<file path="src/rtl/ram_initiator.sv">
// ram_initiator: turns single READ / WRITE / FILL commands into cycles on a
// single-port RAM that has an asynchronous read path.
//
// Ports
//   clock, reset          rising-edge clock, synchronous active-high reset
//   cmd_valid/cmd_ready   command handshake; cmd_ready is high only in IDLE
//   cmd_op                00 READ, 01 WRITE, 10 FILL, 11 reserved (dropped)
//   cmd_address           start address
//   cmd_data              write / fill value
//   cmd_count             FILL word count (0 means no write at all)
//   rsp_valid/rsp_ready   read response handshake
//   rsp_data              read result, held stable until the handshake
//   busy                  high whenever the engine is not in IDLE
//   ram_write_enable      registered RAM write strobe
//   ram_address           registered RAM address
//   ram_data_in           registered RAM write data
//   ram_data_out          RAM read data, sampled one cycle after the address
module ram_initiator #(
  parameter int unsigned addr_bits  = 16,
  parameter int unsigned data_bits  = 8,
  parameter int unsigned count_bits = 16
) (
  input  logic                  clock,
  input  logic                  reset,
  input  logic                  cmd_valid,
  output logic                  cmd_ready,
  input  logic [1:0]            cmd_op,
  input  logic [addr_bits-1:0]  cmd_address,
  input  logic [data_bits-1:0]  cmd_data,
  input  logic [count_bits-1:0] cmd_count,
  output logic                  rsp_valid,
  input  logic                  rsp_ready,
  output logic [data_bits-1:0]  rsp_data,
  output logic                  busy,
  output logic                  ram_write_enable,
  output logic [addr_bits-1:0]  ram_address,
  output logic [data_bits-1:0]  ram_data_in,
  input  logic [data_bits-1:0]  ram_data_out
);

  localparam logic [2:0] StIdle  = 3'd0;
  localparam logic [2:0] StWrite = 3'd1;
  localparam logic [2:0] StRead  = 3'd2;
  localparam logic [2:0] StRsp   = 3'd3;
  localparam logic [2:0] StFill  = 3'd4;

  localparam logic [1:0] OpRead  = 2'b00;
  localparam logic [1:0] OpWrite = 2'b01;
  localparam logic [1:0] OpFill  = 2'b10;

  logic [2:0]            state_q, state_d;
  logic                  we_q, we_d;
  logic [addr_bits-1:0]  addr_q, addr_d;
  logic [data_bits-1:0]  wdata_q, wdata_d;
  logic [count_bits-1:0] count_q, count_d;
  logic                  rsp_valid_q, rsp_valid_d;
  logic [data_bits-1:0]  rsp_data_q, rsp_data_d;
  logic                  cmd_accept;

  // Ready is masked by reset so nothing can be accepted on a reset edge.
  assign cmd_ready  = (state_q == StIdle) && !reset;
  assign cmd_accept = cmd_valid && cmd_ready;

  always_comb begin
    state_d     = state_q;
    we_d        = we_q;
    addr_d      = addr_q;
    wdata_d     = wdata_q;
    count_d     = count_q;
    rsp_valid_d = rsp_valid_q;
    rsp_data_d  = rsp_data_q;

    case (state_q)
      StIdle: begin
        if (cmd_accept) begin
          case (cmd_op)
            OpRead: begin
              addr_d  = cmd_address;
              wdata_d = cmd_data;
              state_d = StRead;
            end
            OpWrite: begin
              addr_d  = cmd_address;
              wdata_d = cmd_data;
              we_d    = 1'b1;
              state_d = StWrite;
            end
            OpFill: begin
              addr_d  = cmd_address;
              wdata_d = cmd_data;
              // A zero-length fill only updates the address/data registers.
              if (cmd_count != '0) begin
                we_d    = 1'b1;
                count_d = cmd_count;
                state_d = StFill;
              end
            end
            default: ; // reserved op: accepted and dropped
          endcase
        end
      end

      StWrite: begin
        we_d    = 1'b0;
        state_d = StIdle;
      end

      StRead: begin
        rsp_data_d  = ram_data_out;
        rsp_valid_d = 1'b1;
        state_d     = StRsp;
      end

      StRsp: begin
        if (rsp_ready) begin
          rsp_valid_d = 1'b0;
          state_d     = StIdle;
        end
      end

      StFill: begin
        // count_q is the number of writes still to go, including this cycle.
        if (count_q == count_bits'(1)) begin
          we_d    = 1'b0;
          state_d = StIdle;
        end else begin
          addr_d  = addr_q + addr_bits'(1);
          count_d = count_q - count_bits'(1);
        end
      end

      default: begin
        we_d    = 1'b0;
        state_d = StIdle;
      end
    endcase
  end

  always_ff @(posedge clock) begin
    if (reset) begin
      state_q     <= StIdle;
      we_q        <= 1'b0;
      addr_q      <= '0;
      wdata_q     <= '0;
      count_q     <= '0;
      rsp_valid_q <= 1'b0;
      rsp_data_q  <= '0;
    end else begin
      state_q     <= state_d;
      we_q        <= we_d;
      addr_q      <= addr_d;
      wdata_q     <= wdata_d;
      count_q     <= count_d;
      rsp_valid_q <= rsp_valid_d;
      rsp_data_q  <= rsp_data_d;
    end
  end

  assign busy             = (state_q != StIdle);
  assign rsp_valid        = rsp_valid_q;
  assign rsp_data         = rsp_data_q;
  assign ram_write_enable = we_q;
  assign ram_address      = addr_q;
  assign ram_data_in      = wdata_q;

endmodule

</file>
<file path="config.mk">
export PLATFORM = ihp-sg13g2
export DESIGN_NAME = ram_initiator
export DESIGN_NICKNAME = d
export VERILOG_FILES = /design/src/rtl/ram_initiator.sv
export SDC_FILE = /design/constraint.sdc
export NUM_CORES = 1
export LEC_CHECK = 0
export ABC_AREA = 1
export BUFFER_PORTS_ARGS = -buffer_cell sg13g2_buf_2
export CAP_MARGIN = 40
export CORE_AREA = 20 20 138 112
export CTS_CLUSTER_DIAMETER = 200
export DETAILED_ROUTE_END_ITERATION = 10
export DIE_AREA = 0 0 158 132
export GPL_TIMING_DRIVEN = 0
export PLACE_DENSITY = 0.8
export SYNTH_ARGS = -nofsm -noshare
export SYNTH_HDL_FRONTEND = slang
export SYNTH_SLANG_ARGS = --single-unit
</file>
<file path="constraint.sdc">
create_clock -name clock -period 3.25 [get_ports clock]
set_clock_uncertainty 0.15 [all_clocks]
set_input_delay 0.1625 -clock clock [delete_from_list [all_inputs] [get_ports clock]]
set_output_delay 0.1625 -clock clock [all_outputs]
set_load 0.1 [all_outputs]
</file>
* Word level (Yosys, flattened, before mapping) *
Index checks and enable logic that the tools add are counted.

storage, ports and cells
  bits in registers = 53
  bits of input ports = 54
  logic and storage cells = 65

operators by class
  $add $sub $neg = 2
  eq/ne operators = 16
  mux-type cells = 22
  bitwise gates (word level) = 1
  reductions and logical operators = 17

operators with widths
  cell                     count
  $mux W16                 7
  $pmux W16 S2             2
  $add A16 B1 Y16 const B  1
  $eq A16 B1 Y1 const B    1
  $reduce_bool A16 Y1      1
  $sub A16 B1 Y16 const B  1
  $reduce_and A5 Y1        3
  $mux W3                  4
  $pmux W3 S4              1
  $ne A2 B2 Y1 const B     5
  $pmux W3 S3              1
  $eq A3 B2 Y1 const B     2
  $mux W1                  4
  $ne A2 B1 Y1 const B     2
  $ne A4 B1 Y1 const B     1
  $pmux W1 S2              2
  $reduce_and A4 Y1        1
  $reduce_bool A2 Y1       2
  $eq A3 B3 Y1 const B     1
  $logic_not A3 Y1         1
  $ne A3 B1 Y1 const B     1
  $ne A3 B3 Y1 const B     1
  $pmux W1 S3              1
  $reduce_and A3 Y1        1
  10 further kinds         11

* Logic depth before layout (Yosys ltp) *
Gate-level depths: netlist of the first run.

  word-level depth = 5
  gate-level depth with buffers = 16
  depth with buffers taken out = 14

* Worst setup path after synthesis of the first run *
Ideal clock, no wire load.

  kind = flip-flop to flip-flop
  start point = register state_q[0]
  end point = register count_q[8]
  library setup time = 0.117 ns
  data arrival time = 1.849 ns
  data required time = 2.983 ns
  setup slack = 1.135 ns
  stages on the path, launching flop included = 15
  clock period less this slack = 2.115 ns
  path through = dfrbpq_1 nor2_2 inv_1 nor2_2 inv_2 nor2_2 and2_1 o21ai_1 buf_4 a21oi_2 nand2_2 o21ai_1 buf_8 nand3_1 and2_1

between the ends
  word-level cells in the longest chain between the ends = 5
  elaborated cells on any way between the ends = 11
  those cells by class = 5 x eq/ne; 1 x mux; 5 x reduce/logical

ends and longest elaborated chain
  element                             line  source
  from (decl)                         51    logic [2:0] state_q, state_d;
  from (signal assigned)              141   state_q <= StIdle;
  from (signal assigned)              149   state_q <= state_d;
  $logic_not A3 Y1                    61    assign cmd_ready = (state_q == StIdle) && !reset;
  $logic_and A1 B1 Y1                 61
  named net cmd_ready                 26    output logic cmd_ready,
  $logic_and A1 B1 Y1                 62    assign cmd_accept = cmd_valid && cmd_ready;
  $ne A2 B2 Y1 (no source line)       -
  $reduce_and A5 Y1 (no source line)  -
  to (signal assigned)                153   count_q <= count_d;
  to (decl)                           55    logic [count_bits-1:0] count_q, count_d;

The timed path passes the listed nets, and every way through them passes these cells.
A chain may end at the register's enable or synchronous reset.

* Final worst setup path of the first run *
  start point = input reset
  end point = register addr_q[10] (netlist: ram_address[10])

between the ends
  word-level cells in the longest chain between the ends = 5

ends and longest elaborated chain
  element                             line  source
  from (decl)                         24    input logic reset,
  $logic_not A1 Y1                    61
  $logic_and A1 B1 Y1                 61
  $logic_and A1 B1 Y1                 62
  $ne A2 B2 Y1 (no source line)       -
  $reduce_and A4 Y1 (no source line)  -
  to (signal assigned)                151   addr_q <= addr_d;
  to (decl)                           53    logic [addr_bits-1:0] addr_q, addr_d;

Parallel ways exist; a longest one is shown, timed or not.

==> results of run 1 <==
==> synthesized netlist by cell type <==
cell / count / area (um2)
a21o_1: 2 / 25.40
a21oi_1: 60 / 544.3
a21oi_2: 2 / 29.03
a221oi_1: 6 / 87.09
a22oi_1: 3 / 32.55
and2_1: 4 / 36.29
buf_1: 13 / 94.35
buf_2: 4 / 36.29
buf_4: 1 / 14.52
buf_8: 1 / 23.59
dfrbpq_1: 53 / 2596
inv_1: 52 / 283.0
inv_2: 2 / 14.52
inv_4: 2 / 21.77
nand2_1: 51 / 370.1
nand2_2: 1 / 10.89
nand2b_1: 6 / 54.43
nand2b_2: 1 / 14.52
nand3_1: 9 / 81.65
nand3b_1: 2 / 25.40
nand4_1: 5 / 54.43
nor2_1: 35 / 254.0
nor2_2: 6 / 65.32
nor2b_1: 8 / 72.58
nor3_1: 3 / 27.22
nor3_2: 5 / 81.65
nor4_1: 7 / 76.20
o21ai_1: 48 / 435.5
tiehi: 1 / 7.258
xnor2_1: 6 / 87.09
xor2_1: 2 / 29.03
==> worst register-to-register path, delay by kind of cell, from the launching register on <==
kind	cells	stage delay [ns]
compound gates	3	0.35
buf+inv	6	0.66
flops	1	0.21
simple gates	7	0.68
==> cell families (layout without fill, tap and decap cells) <==
| kind of cell | Yosys count | after routing | synth area share [%] |
|---|---|---|---|
| buffers and inverters | 75 | 220 | 8.737 |
| and+or+nand+nor | 143 | 143 | 21.92 |
| DFF | 53 | 53 | 46.48 |
| other | 1 | 53 | 0.1299 |
| AOI/OAI and AO/OA | 121 | 121 | 20.65 |
| xor gates and xnor gates | 8 | 8 | 2.079 |
==> placed cells by master, fill, tap and decap left out, types with 2 or more instances in the layout <==
cell type / synthesis / layout
xor2_1: 2 / 2
nor3_1: 3 / 3
nand4_1: 5 / 5
o21ai_1: 48 / 48
inv_4: 2 / 2
nor2b_1: 8 / 8
nand2_1: 51 / 51
a221oi_1: 6 / 6
dlygate4sd3_1: 0 / 23
xnor2_1: 6 / 6
inv_1: 52 / 55
nor2_1: 35 / 35
dfrbpq_1: 53 / 53
buf_2: 4 / 92
tiehi: 1 / 53
nand2b_1: 6 / 6
nand3b_1: 2 / 2
and2_1: 4 / 4
a21o_1: 2 / 2
a22oi_1: 3 / 3
nor3_2: 5 / 5
inv_2: 2 / 2
nor4_1: 7 / 7
nand3_1: 9 / 9
a21oi_2: 2 / 2
nor2_2: 6 / 6
buf_4: 1 / 10
a21oi_1: 60 / 60
buf_1: 13 / 35
==> sequential cells by signal, summed over array words and instances (netlist names) <==
signal,count
ram_data_in,8
state_q,3
ram_address,16
count_q,16
rsp_valid,1
ram_write_enable,1
rsp_data,8
==> stage by stage <==
stage	cell area [um2]	instances	worst slack (ns)
2_1_floorplan	5964	453	1.135
3_3_place_gp	6762	541	1.498
3_5_place_dp	6922	563	1.081
4_1_cts	7428	597	0.9691
5_1_grt	7444	598	0.8123
6_report	7444	598	0.9608
==> timing repair <==
action	in CTS	in global routing
setup endpoints to repair	0	0
hold buffers	22	1
hold endpoints to repair	22	1
setup buffers	0	0
==> worst paths after layout <==
path / startpoint / end / slack [ns] / cells after the start
max: reset / ram_address[10] / 0.96 / 14
min: ram_data_out[7] / rsp_data[7] / 0.01 / 3
max reg2reg: state_q[0] / count_q[8] / 1.10 / 16
min reg2reg: rsp_data[4] / rsp_data[4] / 0.14 / 2
==> final cells by class <==
class	count	area [um2]
flip-flops and latches	53	2596
fillers	500	2780
inverters	56	319.3
tie cells	53	384.7
clock inverters	3	16.33
repair buffers	133	1334
multi-input cells	272	2495
plain buffers	19	168.7
clock buffers	9	130.6
==> per-layer routing <==
metal / part of all wire [%] / vias to the layer above / global-route usage (%)
Metal1: - / 1709 / -
Metal2: 52 / 1441 / 21.99
Metal3: 44 / 90 / 14.41
Metal4: 3.3 / 2 / 0.08649
Metal5: 0.044 / - / 0
==> power by group <==
group | total (mW) | internal [mW] | switching (mW)
logic | 1.15 | 0.318 | 0.837
clock network | 0.251 | 0.105 | 0.145
registers | 1.19 | 1.11 | 0.0832
total | 2.60 | 1.53 | 1.07
==> impl_metrics.csv, run 1 <==
group,metric,value,unit
outcome,status,"complete, no violations",
worst_setup_path,cp-start-kind,"input port",
floorplanning,coreArea,0.01022,mm2
synth,ys_warn_count,1,
timing,setup_viol,0,
worst_setup_path,crit_path_max_incr_delay,0.34,ns
route,drc_errors,0,
route,wire_per_inst,22.96,um
grt,antenna_found_initial,0,
cts,cts-resized-gates,0,
cts,clockBufferDepth,2,
pwr,power.leakage,214.8,nW
cts,clk_latency,0.23,ns
worst_setup_path,crit_type,"in -> reg",
synth,seq_area_frac_synth,46.48,%
pwr,vdd_drop_max,4.591,mV
cts,cts_sinks,53,
route,drt_wl_total,13730,um
timing,whs,0.01220,ns
cts,htreeDepth,3,
route,dr_wl_metal4,457,um
synth,synth_cells,401,
route,wl_metal2,7178,um
timing,drv_fanout,0,
route,first_pass_iters,4,
cts,cts-buffers-inserted,9,
synth,ys_types,31,
min_path,worstHoldPathType,"in -> reg",
timing,totalNegativeSetupSlack,0,ns
route,dr.first_iter.drc_count,231,
floorplanning,tapCellCount,0,
synth,mappedNetlistArea,0.005587,mm2
floorplanning,rows,23,
worst_setup_path,critPathTopFamily,"buffers and inverters",
floorplanning,dieArea,0.02086,mm2
pwr,fin_total_pwr,2.596,mW
grt,grt_pass1_wl,21220,um
worst_setup_path,path_max_fanout,8,
worst_setup_path,critPathBufInv,8,
floorplanning,boundaryPins,90,
final_layout,finish.utilization,72.81,%
pwr,power_density,348.7,mW/mm2
place,gp_congestion,0.5130,
timing,fin_crit_sh,70.44,%
floorplanning,die_h,132,um
place,dp_hpwl,10900,um
route,wl_metal3,6090,um
cts,cts-root-buf,"buf_4",
grt,grt_pass1_vias,3234,
grt,grt_max_degree,9,
floorplanning,start_util,54.64,%
cts,clk_pin_slew,0.05,ns
synth,ys_ff_latch,53,
place,port_buffers,88,
worst_setup_path,worst_path_max_delay_cell,"dlygate4sd3_1",
floorplanning,fp.dieW,158,um
final_layout,nets,651,
route,vias,3242,
timing,fin_crit,2.289,ns
timing,worst_pin_slew,0.2649,ns
cts,cts_tree,"done",
grt,track_usage,8.933,%
route,vias_per_cell,5.421,
timing,rsz0062_at_grt,"no",
timing,max-slew-margin-rel,89.43,%
final_layout,layout-drive-gt1-share,20.40,%
worst_setup_path,worstSetupEndpointType,"register",
grt,grt.overflow.total,0,
final_layout,areaGrowthSynthToFinish,33.26,%
final_layout,diodes,0,
job,maxCapViolCount,0,
timing,fmax,0.4368,GHz
route,ant_nets,0,
worst_setup_path,cp_common_cell,"buf_1",
worst_setup_path,crit_arrival,2.24,ns
timing,hold_viol_final,0,
worst_setup_path,required,3.20,ns
timing,slew_viol_final,0,
synth,syn_area_per_cell,13.93,um2
worst_setup_path,path_cells,"dlygate4sd3_1 -> buf_1 -> buf_1 -> nor2_2 -> and2_1 -> o21ai_1 -> buf_4 -> buf_1 -> nand2_1 -> inv_1 -> buf_2 -> buf_1 -> nor2_1 -> a221oi_1",
No activity file was read; power rests on OpenSTA's default activity.
==> inputs of run 2 (changes only) <==
CORE_AREA = 20 20 139 113   (was 20 20 138 112)
DIE_AREA = 0 0 159 133   (was 0 0 158 132)
PLACE_DENSITY = 0.78   (was 0.8)
clock period = 2.25 ns   (was 3.25 ns; I/O delays follow)
==> run 2 against run 1 <==
  * Hold slack lost 0.0034 ns
  * Combinational power grew 46%
  * Clock power grew 45%
  * Flip-flop and latch count is the same
==> impl_metrics.csv, run 2 (same netlist as run 1, synthesis figures left out) <==
group,metric,value,unit
grt,track_usage,8.830,%
worst_setup_path,path_max_fanout,8,
cts,htreeDepth,3,
worst_setup_path,r2r-start,"state_q[0]",
place,dp_hpwl,10570,um
route,ant_nets,0,
final_layout,final_cell_mix,"buf_2, a21oi_1, inv_1, dfrbpq_1, tiehi",
route,drc_errors,0,
route,vias_per_cell,5.424,
min_path,min-delay-start,"cmd_count[10]",
floorplanning,fp.dieW,159,um
final_layout,diodes,0,
final_layout,final_common_cell,"buf_2",
worst_setup_path,r2r-end,"count_q[8]",
worst_setup_path,crit_type,"in -> reg",
grt,antenna_found_initial,0,
min_path,worstHoldEndpoint,"count_q[10]",
worst_setup_path,reg2reg_depth,16,
timing,rsz0062_at_grt,"no",
final_layout,nets,664,
outcome,status,"complete, no violations",
job,maxCapViolCount,0,
floorplanning,start_util,54.20,%
final_layout,areaGrowthSynthToFinish,37.19,%
timing,fin_crit_sh,93.83,%
worst_setup_path,crit_arrival,2.08,ns
grt,grt_pass1_vias,3305,
cts,cts-buffers-inserted,9,
grt,grt_max_degree,9,
worst_setup_path,required,2.22,ns
pwr,clockPowerShare,9.7,%
timing,setup_viol,0,
timing,fmax,0.4737,GHz
pwr,vdd_drop_max,5.312,mV
place,port_buffers,88,
cts,clockBufferDepth,2,
timing,slew_viol_final,0,
pwr,fin_total_pwr,3.764,mW
cts,cts_tree,"done",
place,place_area,0.006922,mm2
route,vias,3314,
final_layout,n_fill_cell,525,
place,gp_congestion,0.5452,
grt,grt.overflow.total,0,
cts,clk_pin_slew,0.06,ns
pwr,switchingPower,1.539,mW
route,first_pass_iters,4,
cts,cts-root-buf,"buf_4",
timing,worst_pin_slew,0.2960,ns
worst_setup_path,r2r_slack,0.16,ns
route,wire_per_inst,22.64,um
pwr,p_seq_share,45.7,%
min_path,worstHoldPathType,"in -> reg",
cts,cts_sinks,53,
timing,hold_viol_final,0,
pwr,p_sw_share,40.88,%
grt,grt_pass1_wl,21320,um
floorplanning,rows,23,
final_layout,layout-drive-gt1-share,20.46,%
timing,fin_crit,2.111,ns
floorplanning,die_h,133,um
timing,totalNegativeSetupSlack,0,ns
floorplanning,boundaryPins,90,
floorplanning,tapCellCount,0,
route,drt_wl_total,13830,um
min_path,hold_depth,5,
pwr,power_density,491.1,mW/mm2
worst_setup_path,cp-start-kind,"input port",
final_layout,fin_area,0.007664,mm2
timing,drv_fanout,0,
route,dr.first_iter.drc_count,231,
pwr,comb_power_share,44.6,%
worst_setup_path,worstSetupEndpointType,"register",
floorplanning,coreArea,0.01031,mm2
pwr,p_int,2.225,mW
timing,max-slew-margin-rel,88.20,%
pwr,power.leakage,203.7,nW
cts,clk_latency,0.24,ns
floorplanning,dieArea,0.02115,mm2
==> run 2: cell count changes in the layout (fill, tap and decap cells not counted) <==
cell / change
buf_1: -2
buf_2: +2
nand2_2: +1
dlygate4sd3_1: +13
nand2_1: -1
==> run 2: timing repair <==
item,4_1_cts,5_1_grt
hold endpoints to repair,36,0
setup endpoints to repair,0,18
hold buffers,36,0
gates resized for setup,0,3
setup buffers,0,0
==> run 2: how the worst max path moves through the flow <==
stage | from | endpoint | slack (ns) | cells after the start
after CTS | reset | ram_address[10] | 0.02 | 14
final | reset | count_q[12] | 0.14 | 16
after global routing | state_q[0] | count_q[5] | 0.03 | 18
after floorplan | state_q[0] | count_q[8] | 0.13 | 14
after detailed placement | state_q[0] | count_q[8] | 0.13 | 16
after global placement | count_q[9] | count_q[6] | 0.50 | 12
==> run 2: stage by stage <==
step / setup WS (ns) / util (%) / hold slack (ns) / std cells
floorplan: 0.1346 / - / 0.07303 / 453
global placement: 0.4990 / 65.60 / 0.1245 / 541
detailed placement: 0.1316 / 67.15 / 0.1204 / 563
CTS: 0.02464 / 74.28 / 0.0002844 / 611
global route: 0.02630 / 74.35 / 0.008617 / 611
finish: 0.1389 / 74.35 / 0.008794 / 611
==> run 2: worst max-delay path, stage by stage <==
cell           delay, ns
dlygate4sd3_1       0.35
buf_1               0.10
buf_2               0.16
nor2_2              0.07
and2_1              0.09
o21ai_1             0.05
buf_4               0.11
buf_1               0.19
a21oi_2             0.12
nand2_2             0.06
nor2_1              0.05
nor2b_1             0.13
buf_2               0.13
buf_1               0.18
nand2_1             0.10
a21oi_2             0.08
==> run 2: power groups by stage <==
stage          logic [mW]  clock network, mW  registers [mW]
2_1_floorplan       0.741                  0            2.23
3_3_place_gp         1.57                  0            1.73
3_5_place_dp         1.62                  0            1.74
4_1_cts              1.66              0.374            1.72
5_1_grt              1.79              0.400            1.74
6_report             1.68              0.365            1.72
==> run 2: layout make-up <==
cell class	instances	area, um2	share of cell area, %
clock inverters	3	16.33	0.2131
clock buffers	9	130.6	1.705
tie cells	53	384.7	5.019
repair buffers	146	1550	20.22
plain buffers	19	168.7	2.202
flip-flops and latches	53	2596	33.88
multi-input cells	272	2498	32.60
inverters	56	319.3	4.167
==> run 2: per-layer routing <==
| layer | vias up | GRT usage, % | routed length, um |
|---|---|---|---|
| Metal2 | 1480 | 21.94 | 7188 |
| Metal3 | 97 | 14.35 | 6227 |
| Metal1 | 1737 | - | - |
| Metal5 | - | 0 | 0 |
| Metal4 | 0 | 0 | 415 |
==> inputs of run 3 (changes only) <==
==> constraint.sdc (replaced) <==
create_clock -name clock -period 2.25 [get_ports clock]
set_clock_uncertainty 0.15 [all_clocks]
set_input_delay 0.225 -clock clock [delete_from_list [all_inputs] [get_ports clock]]
set_output_delay 0.225 -clock clock [all_outputs]
set_load 0.1 [all_outputs]
==> run 3 against run 2 <==
  * Utilization fell by 5.4 points
  * Highest routed layer unchanged
  * Register-to-register slack better by 0.02 ns
  * Routed wire length decreased by 5.4%
==> impl_metrics.csv, run 3 (same netlist as run 1, synthesis figures left out) <==
group,metric,value,unit
outcome,status,"complete, no violations",
timing,setup_viol,0,
floorplanning,boundaryPins,90,
timing,hold_viol_final,0,
timing,fin_crit,2.071,ns
final_layout,areaGrowthSynthToFinish,27.22,%
place,port_buffers,88,
worst_setup_path,path_max_fanout,8,
timing,drv_fanout,0,
grt,metal3_usage,13.98,%
route,dr_wl_metal4,351,um
cts,cts_tree,"done",
timing,fmax,0.4828,GHz
timing,rsz0062_at_grt,"no",
timing,worst_pin_slew,0.3012,ns
grt,grt_pass1_vias,3137,
cts,cts-buffers-inserted,9,
route,wl_metal2,6725,um
route,vias,3089,
timing,whs,0.03916,ns
cts,cts_sinks,53,
grt,grt_max_degree,9,
grt,grt_pass1_wl,19970,um
cts,clk_latency,0.24,ns
pwr,power.leakage,220.1,nW
route,drc_errors,0,
final_layout,fin_cells,577,
worst_setup_path,worstSetupEndpointType,"register",
place,gp_congestion,0.5452,
floorplanning,dieArea,0.02115,mm2
floorplanning,rows,23,
grt,grt_busiest_layer,"Metal2",
route,drt_wl_total,13090,um
place,placed_cells,563,
final_layout,n_fill_cell,588,
pwr,power_density,523.1,mW/mm2
cts,htreeDepth,3,
route,dr.first_iter.drc_count,202,
floorplanning,start_util,54.20,%
grt,use_metal4,0,%
route,wire_per_inst,22.68,um
cts,clk_pin_slew,0.05,ns
floorplanning,coreArea,0.01031,mm2
route,vias_per_cell,5.354,
grt,track_usage,8.306,%
route,wl_metal3,6008,um
route,ant_nets,0,
worst_setup_path,required,2.21,ns
route,first_pass_iters,4,
floorplanning,tapCellCount,0,
final_layout,final_cell_mix,"buf_2, a21oi_1, inv_1, dfrbpq_1, tiehi",
floorplanning,die_h,133,um
final_layout,multi_input_area,0.002498,mm2
cts,cts-root-buf,"buf_4",
grt,grtUsagemetal2,20.00,%
floorplanning,fp.dieW,159,um
final_layout,final_common_cell,"buf_2",
final_layout,seq_area,0.002596,mm2
worst_setup_path,crit_arrival,2.03,ns
pwr,vdd_drop_max,5.292,mV
final_layout,diodes,0,
min_path,worstHoldPathType,"in -> reg",
pwr,fin_total_pwr,3.717,mW
timing,max-slew-margin-rel,87.99,%
timing,slew_viol_final,0,
cts,post-cts-setup-buffer-count,0,
cts,clockBufferDepth,2,
final_layout,layout-drive-gt1-share,21.49,%
timing,totalNegativeSetupSlack,0,ns
final_layout,nets,630,
worst_setup_path,cp-start-kind,"register",
grt,antenna_found_initial,0,
worst_setup_path,crit_type,"reg -> reg",
timing,fin_crit_sh,92.06,%
grt,grt.overflow.total,0,
job,maxCapViolCount,0,
place,dp_hpwl,10570,um
run 3: layout make-up:
class / count / area share [%]
buffer: 19 / 2.374
clock buffer: 9 / 1.838
clock inverter: 3 / 0.2298
inverter: 56 / 4.493
multi-input combinational: 272 / 35.15
sequential: 53 / 36.53
tie: 53 / 5.412
timing repair buffer: 112 / 13.96
run 3: critical path, stage by stage (launching register included):
cell and delay [ns]:
dfrbpq_1 0.21, nor2_2 0.10, inv_1 0.05, nor2_2 0.09
inv_2 0.08, nor2_2 0.07, and2_1 0.11, o21ai_1 0.05
buf_4 0.08, buf_1 0.16, a21oi_2 0.12, nand2_2 0.08
o21ai_1 0.19, buf_8 0.13, buf_2 0.13, o21ai_1 0.07
a21oi_1 0.08
run 3: worst paths after layout:
check,from,endpoint,slack (ns),cells after the start
worst max-delay path,state_q[0],count_q[6],0.18,16
worst min-delay path,ram_data_out[5],rsp_data[5],0.04,3
worst max register to register,state_q[0],count_q[6],0.18,16
worst min register to register,ram_data_in[6],ram_data_in[6],0.14,2
run 3: per-layer routing:
layer	up-vias	part of all wire [%]
Metal4	0	2.7
Metal1	1666	-
Metal5	-	0
Metal3	69	46
Metal2	1354	51
run 3: timing repair:
action	CTS	global route
setup endpoints to repair	0	7
gates resized for setup	0	2
hold buffers	1	1
endpoints found under the hold margin	1	1
run 3: where the power goes:
group | internal [mW] | switching, mW | total [mW]
Combinational | 0.441 | 1.19 | 1.63
Sequential | 1.60 | 0.119 | 1.72
Clock | 0.152 | 0.213 | 0.365
run 3: stage by stage:
| step | util, % | setup slack (ns) | instance area (um2) |
|---|---|---|---|
| floorplan | - | 0.1346 | 5964 |
| global placement | 65.60 | 0.4831 | 6762 |
| detailed placement | 67.15 | 0.05337 | 6922 |
| CTS | 68.74 | 0.1189 | 7085 |
| global route | 68.95 | 0.02733 | 7107 |
| finish | 68.95 | 0.1786 | 7107 |
